$ cat src/rtl/node_pkg.sv
// Shared definitions for valid/ready node blocks.
package node_pkg;

    localparam int unsigned NODE_WIDTH = 32;

    // Error codes reserved for richer protocol reporting.
    typedef enum logic [1:0] {
        VR_ERR_NONE     = 2'd0,
        VR_ERR_RETRACT  = 2'd1,
        VR_ERR_DATA_CHG = 2'd2
    } vr_err_t;

    // Pointer width for an n-entry array, never less than one bit.
    function automatic int unsigned clog2_min1(input int unsigned n);
        int unsigned w;
        w = $clog2(n);
        return (w < 1) ? 1 : w;
    endfunction

endpackage

$ cat src/rtl/vr_protocol_mon.sv
// Watches a valid/ready link and flags a sender that retracts valid or
// changes data while stalled. The flag is sticky until reset.
module vr_protocol_mon
    import node_pkg::*;
#(
    parameter int unsigned WIDTH = NODE_WIDTH
) (
    input  logic             clk,
    input  logic             rst,
    input  logic             valid,
    input  logic             ready,
    input  logic [WIDTH-1:0] data,
    output logic             err
);

    logic             stall_q;
    logic [WIDTH-1:0] data_q;
    logic             err_q;
    logic             violation_c;

    // A stall last cycle obliges the sender to hold valid and data now.
    always_comb begin
        violation_c = stall_q && (!valid || (data != data_q));
    end

    // History of the previous cycle plus the sticky error flag.
    always_ff @(posedge clk or posedge rst) begin
        if (rst) begin
            stall_q <= 1'b0;
            data_q  <= '0;
            err_q   <= 1'b0;
        end else begin
            stall_q <= valid && !ready;
            data_q  <= data;
            if (violation_c) begin
                err_q <= 1'b1;
            end
        end
    end

    assign err = err_q;

endmodule

$ cat src/rtl/node_fifo_validready.sv
// First-word-fall-through elastic buffer between two valid/ready nodes,
// with an upstream handshake monitor.
module node_fifo_validready
    import node_pkg::*;
#(
    parameter  int unsigned WIDTH = NODE_WIDTH,
    parameter  int unsigned DEPTH = 4,
    localparam int unsigned CW    = $clog2(DEPTH) + 1
) (
    input  logic             clk,
    input  logic             rst,
    input  logic [WIDTH-1:0] data_in,
    input  logic             valid_up_in,
    output logic             ready_up_out,
    output logic [WIDTH-1:0] data_out,
    output logic             valid_down_out,
    input  logic             ready_down_in,
    output logic [CW-1:0]    count,
    output logic             full,
    output logic             empty,
    output logic             proto_err
);

    localparam int unsigned PW = clog2_min1(DEPTH);

    logic [WIDTH-1:0] mem_q [DEPTH];
    logic [PW-1:0]    wr_ptr_q, wr_ptr_d;
    logic [PW-1:0]    rd_ptr_q, rd_ptr_d;
    logic [CW-1:0]    count_q,  count_d;
    logic             ready_q,  ready_d;
    logic             full_q,   full_d;
    logic             empty_q,  empty_d;
    logic             up_fire_c;
    logic             down_fire_c;

    // Handshakes use only registered flags, so no input-to-output paths.
    assign up_fire_c   = valid_up_in && ready_q;
    assign down_fire_c = !empty_q && ready_down_in;

    // Next pointers, occupancy and status flags.
    always_comb begin
        wr_ptr_d = wr_ptr_q;
        rd_ptr_d = rd_ptr_q;
        count_d  = count_q;
        if (up_fire_c) begin
            wr_ptr_d = wr_ptr_q + PW'(1);
        end
        if (down_fire_c) begin
            rd_ptr_d = rd_ptr_q + PW'(1);
        end
        case ({up_fire_c, down_fire_c})
            2'b10:   count_d = count_q + CW'(1);
            2'b01:   count_d = count_q - CW'(1);
            default: count_d = count_q;
        endcase
        ready_d = (count_d != CW'(DEPTH));
        full_d  = (count_d == CW'(DEPTH));
        empty_d = (count_d == '0);
    end

    // Storage, pointers and flags; reset discards all contents.
    always_ff @(posedge clk or posedge rst) begin
        if (rst) begin
            for (int i = 0; i < int'(DEPTH); i++) begin
                mem_q[i] <= '0;
            end
            wr_ptr_q <= '0;
            rd_ptr_q <= '0;
            count_q  <= '0;
            ready_q  <= 1'b0;
            full_q   <= 1'b0;
            empty_q  <= 1'b1;
        end else begin
            if (up_fire_c) begin
                mem_q[wr_ptr_q] <= data_in;
            end
            wr_ptr_q <= wr_ptr_d;
            rd_ptr_q <= rd_ptr_d;
            count_q  <= count_d;
            ready_q  <= ready_d;
            full_q   <= full_d;
            empty_q  <= empty_d;
        end
    end

    // Upstream handshake monitor; purely observational.
    vr_protocol_mon #(
        .WIDTH (WIDTH)
    ) u_up_mon (
        .clk   (clk),
        .rst   (rst),
        .valid (valid_up_in),
        .ready (ready_q),
        .data  (data_in),
        .err   (proto_err)
    );

    assign ready_up_out   = ready_q;
    assign valid_down_out = !empty_q;
    assign data_out       = mem_q[rd_ptr_q];
    assign count          = count_q;
    assign full           = full_q;
    assign empty          = empty_q;

endmodule

$ cat config.mk
export PLATFORM = asap7
export DESIGN_NAME = node_fifo_validready
export DESIGN_NICKNAME = d
export VERILOG_FILES = /design/src/rtl/node_pkg.sv /design/src/rtl/vr_protocol_mon.sv /design/src/rtl/node_fifo_validready.sv
export SDC_FILE = /design/constraint.sdc
export NUM_CORES = 1
export LEC_CHECK = 0
export BUFFER_PORTS_ARGS = -buffer_cell BUFx3_ASAP7_75t_R
export CAP_MARGIN = 20
export CORE_UTILIZATION = 65
export CORNER = TC
export CTS_CLUSTER_SIZE = 40
export DETAILED_ROUTE_END_ITERATION = 16
export GPL_ROUTABILITY_DRIVEN = 1
export MAX_ROUTING_LAYER = M5
export PLACE_DENSITY = 0.95
export SLEW_MARGIN = 20
export SYNTH_ARGS = -nofsm -noshare
export SYNTH_HDL_FRONTEND = slang
export SYNTH_SLANG_ARGS = --single-unit
$ cat constraint.sdc
# times in ps, capacitances in fF
create_clock -name clk -period 1390 [get_ports clk]
set_input_delay 0 -clock clk [delete_from_list [all_inputs] [get_ports clk]]
set_output_delay 0 -clock clk [all_outputs]
set_load 1 [all_outputs]
# Yosys cells after proc, flatten, opt, wreduce, memory -nomap -nowiden
# Cells that the tools add are included.
# classes
n_shift	0
bitwise	2
magnitude_cmp	3
mul	0
reduce_logical	10
n_eq_ne	5
n_div	0
addsub	4
mux	7
# ops
operator	n
bitwise mux 128 bit	1
2-to-1 mux 32 bit	3
binary-select mux 32 bit (select 2 bit)	1
demux 32 bit (select 2 bit)	1
inequality test 32 bit	1
greater-or-equal comparator 3 bit, second input constant	2
inverter 2 -> 3 bit	2
one-hot mux 3 bit (2 select lines)	1
logical AND 1 bit	5
adder 2 x 1 -> 2 bit, second input constant	2
adder 3 x 1 -> 3 bit, second input constant	1
== test 3 bit, second input constant	1
zero test 1 bit	3
zero test 3 bit	1
< comparator 3 x 1 -> 1 bit, second input constant	1
inequality test 3 bit, second input constant	1
subtractor 3 x 1 -> 3 bit, second input constant	1
== test 2 x 1 -> 1 bit, second input constant	1
== test 2 bit, second input constant	1
logical OR 1 bit	1
# totals
inputBits	36
out_inout_bits	40
latch_bits	0
mem_count	0
elab_cells	44
register_bits	172
romBits	0
ramBits	0

# Logic depth before layout (Yosys ltp)
# logic_depth
ltp_word	6
depth_mapped	9
ltp_nobuf	9

# Hierarchy
# From an unflattened synthesis, not the netlist that was laid out.
# hier_totals
hier_cells	799
hier_area_um2	124.586
# modules_own_cells
mod	cells_each	instances	seq_area_each_um2	area_per_inst_um2
node_fifo_validready	715	1	52.313	105.166
vr_protocol_mon	84	1	12.889	19.421

# Worst setup path before layout
# OpenSTA, ideal clock, no wires.
# synth_timing
path_type	flip-flop to flip-flop
from	register empty_q, in the netlist empty
to	register full_q, in the netlist full
setup_slack_ps	1097.9
required_time_ps	1369.3
arrival_time_ps	271.4
path_buffers	0
setup_time_ps	20.7
path_stages_with_launch	10
path_cell_list	DFFASRHQNx1 AND2x2 OAI21x1 FAx1 INVx1 OR4x1 OA21x2 XNOR2x1 INVx2 AND3x1
# synth_between
elab_chain_len	5
word_cells_on_any_way	6
classes_between	3 x eq/ne; 1 x mux; 2 x reduce/logical
# synth_lines
item	line	source
start, declared	node_fifo_validready.sv:32	logic empty_q, empty_d;
start signal, assigned	node_fifo_validready.sv:82	empty_q <= empty_d;
zero test 1 bit (*)	node_fifo_validready.sv:38	assign down_fire_c = !empty_q && ready_down_in;
logical AND 1 bit (*)	node_fifo_validready.sv:38	
== test 2 x 1 -> 1 bit or == test 2 bit (tied branches)	node_fifo_validready.sv:51	case ({up_fire_c, down_fire_c})
one-hot mux 3 bit (2 select lines) (*)	node_fifo_validready.sv:51	
named net count_d[2]	node_fifo_validready.sv:29	logic [CW-1:0] count_q, count_d;
== test 3 bit (*)	node_fifo_validready.sv:57	full_d = (count_d == CW'(DEPTH));
named net full_d	node_fifo_validready.sv:31	logic full_q, full_d;
end signal, assigned	node_fifo_validready.sv:81	full_q <= full_d;
end, declared	node_fifo_validready.sv:31	
# Mark *: on every way through the listed nets, which the timed path passes. The rest lies on a longest branch.
# A chain may end at the register's enable or synchronous reset.

# Worst setup path after layout
# layout_timing
from	register rd_ptr_q[1]
to	output port data_out[7]
# layout_between
elab_chain_len	4
# layout_lines
item	line	source
start, declared	node_fifo_validready.sv:28	logic [PW-1:0] rd_ptr_q, rd_ptr_d;
start signal, assigned	node_fifo_validready.sv:78	rd_ptr_q <= rd_ptr_d;
inverter 2 -> 3 bit (implied by the code)	node_fifo_validready.sv:100	assign data_out = mem_q[rd_ptr_q];
binary-select mux 32 bit (select 2 bit)	node_fifo_validready.sv:100	
2-to-1 mux 32 bit (implied by the code) (2 in a row)	node_fifo_validready.sv:100	
end, declared	node_fifo_validready.sv:15	output logic [WIDTH-1:0] data_out,
# Every way passes these cells. The select of a mux whose other input is x is not followed.

==> flow_metrics.tcl <==
set metrics [dict create \
    fin_area_um2 153.2 \
    relSlewSlack_pct 21.01 \
    place_congestion 0.5899 \
    fmax_ghz 2.210 \
    post-cts-setup-buffer-count 0 \
    drt_wl_total_mm 2.908 \
    start_kind "register" \
    r2r_end "mem_q[45]$_DFFE_PP0P_" \
    synth_compound_area_share_pct 20.57 \
    pre_cts_ws_ps 988.9 \
    leakagePower_nw 103.9 \
    cts_root_buf "BUFx4" \
    hold_buffers 171 \
    antenna_cells 0 \
    overflow 0 \
    r2r_slack_ps 968 \
    hold_class "input port to register" \
    instances_no_fill 1273 \
    viasPerCell 7.158 \
    synth_top_cell_by_area "DFFASRHQNx1" \
    async_flop_share_pct 100.0 \
    firstDrtPassIters 4 \
    io_buffers 75 \
    dieArea_um2 244.5 \
    path_clk_slew_ps 18 \
    cts_sinks 172 \
    wl_m3_mm 1.622 \
    crit_type "register to primary output" \
    drv_cap 0 \
    die_h_um 15.64 \
    fillCellCount 602 \
    p_per_area_nw_per_um2 4969 \
    drtIter0Drc 404 \
    syn-cell-area_um2 120.9 \
    cts_tree "done" \
    irDropWorstVdd_mv 2.313 \
    synthCells 759 \
    rr_worst_depth 6 \
    synth.avg_cell_area_um2 0.1592 \
    cp.arrival_ps 452 \
    grt_max_degree 98 \
    whs_path_depth 6 \
    p_total_uw 761.4 \
    finalSetupViolations 0 \
    r2r-start "ready_up_out$_DFF_PP0_" \
    grt_pass1_vias 8228 \
    cts_resized 0 \
    yosys.area_share.adder_pct 0.1689 \
    synthFlopType "DFFASRHQNx1" \
    finalNetCount 1197 \
    track_usage_pct 19.04 \
    ys.warnings.count 1 \
    route.m4.wl_um 423 \
    crit_fanout 34 \
    synth_top_area_share_pct 53.95 \
    ys_types 29 \
    antenna_left 0 \
    row_count 50 \
    ctsHtreeMaxLevel 4 \
    final_util_pct 83.41 \
    ys_top_cells_by_count "172 x DFFASRHQNx1, 163 x NAND2x1, 130 x OA21x2" \
    cp-end-kind "primary output" \
    die_width_um 15.64 \
    synth_seq_area_share_pct 53.95 \
    maxSlewViolCount 0 \
    period_share_pct 32.55 \
    hold_end "u_up_mon.data_q[20]$_DFF_PP0_" \
    grt_pass1_wl_mm 4.490 \
    hold_path_startpoint "data_in[20]" \
    placed_cells 1064 \
    layout_min_cycle_time_ps 452.4 \
    synth_most_common_cell "DFFASRHQNx1" \
    initial_core_util_pct 65.79 \
    cts_buffer_depth 2 \
    m2_length_um 786 \
    holdWs_ps 7.314 \
    synth-xor-area-share_pct 3.788 \
    cts_buffers 17 \
    dpl_cell_area_um2 134.5 \
    skew_ps 6.561 \
    num_vias 9112 \
    clock_latency_ps 86 \
    fin_ws_ps 937.6 \
    cp.required_ps 1390 \
    final-hold-violation-count 0 \
    hpwl_mm 1.415 \
    synth_seq_cells 172 \
    coreArea_um2 183.7 \
    area_growth_pct 26.79 \
    layout-drive-gt1-share_pct 44.08 \
    rsz0062_at_grt "false" \
    synth_area_leaders "DFFASRHQNx1 54%, NAND2x1 12%, OA21x2 11%, OAI21x1 3.3%, OA211x2 3.1%" \
    drc_errors 0 \
    tightest_slew_ps 252.8 \
    fin_tns_setup_ps 0 \
    synth_comb_area_leader "compound AO/OA/AOI/OAI gates" \
    run_status "finished clean" \
    synth-simple-area-share_pct 16.32 \
    wl_per_cell_um 2.284 \
    ios 76 \
]
[cell type report]
cell class	instances	area, um^2	share of cell area (%)
Inverter	49	2.260	1.475
Timing Repair Buffer	259	20.78	13.56
Sequential cell	172	65.20	42.55
Tie cell	172	7.523	4.910
Clock buffer	22	4.228	2.759
Multi-Input combinational cell	489	49.37	32.22
Tap cell	100	2.916	1.903
Clock inverter	10	0.9623	0.6280
[report_power, final]
group          switching [mW]  internal, mW  total, mW
clock                  0.0590        0.0663      0.125
sequential             0.0480         0.226      0.274
combinational           0.164         0.198      0.362
total                   0.271         0.490      0.761
[how the worst max path moves through the flow]
| stage | startpoint | endpoint | slack, ps |
|---|---|---|---|
| global route | rd_ptr_q[1]$_DFFE_PP0P_ | data_out[7] | 928 |
| floorplan | rst | empty$_DFF_PP1_ | 736 |
| finish | rd_ptr_q[1]$_DFFE_PP0P_ | data_out[7] | 938 |
| detailed placement | ready_up_out$_DFF_PP0_ | mem_q[28]$_DFFE_PP0P_ | 989 |
| CTS | rd_ptr_q[1]$_DFFE_PP0P_ | data_out[7] | 947 |
| global placement | ready_up_out$_DFF_PP0_ | mem_q[13]$_DFFE_PP0P_ | 994 |
[layer usage]
| layer | track usage (%) | vias to the layer above | part of all wire, % |
|---|---|---|---|
| M2 | 32.10 | 4893 | 27 |
| M7 | - | - | 0 |
| M1 | - | 3117 | - |
| M3 | 32.81 | 1022 | 56 |
| M4 | 2.737 | 80 | 15 |
| M6 | - | 0 | 0 |
| M5 | 3.365 | 0 | 2.6 |
[kinds of logic (layout without fill, tap and decap cells)]
| kind of cell | count (synthesis) | in the layout |
|---|---|---|
| compound gates | 237 | 237 |
| simple gates | 223 | 223 |
| flops | 172 | 172 |
| buf+inv | 97 | 340 |
| xor+xnor | 28 | 28 |
| fa+ha+maj | 1 | 1 |
| other cells | 1 | 172 |
[cells in the final DEF (no fill, tap or decap), types with 2 or more instances in the layout]
master	instances
AND2x2	4
AND3x1	3
AO21x1	35
AO221x1	2
BUFx10	19
BUFx16f	2
BUFx2	174
BUFx3	81
BUFx6f	3
DFFASRHQNx1	172
INVx1	44
INVx2	3
INVx4	5
INVx5	6
NAND2x1	163
NOR2x1	5
OA211x2	32
OA21x2	130
OAI21x1	34
OAI22x1	2
OR2x2	32
OR3x1	6
OR4x1	5
OR5x1	4
TIEHIx1	172
XNOR2x1	6
XNOR2x2	22
[critical path, cell delays in order (launching register included)]
cell and delay, ps:
DFFASRHQNx1 56, BUFx3 55, INVx1 109, OA211x2 90, AO21x1 29, BUFx3 21
[registers in the layout (all words and copies together) (netlist names)]
register and count:
count 3, empty 1, full 1, mem_q 128, rd_ptr_q 2, ready_up_out 1
u_up_mon.data_q 32, u_up_mon.err 1, u_up_mon.stall_q 1, wr_ptr_q 2
(Power assumes the default switching activity.)
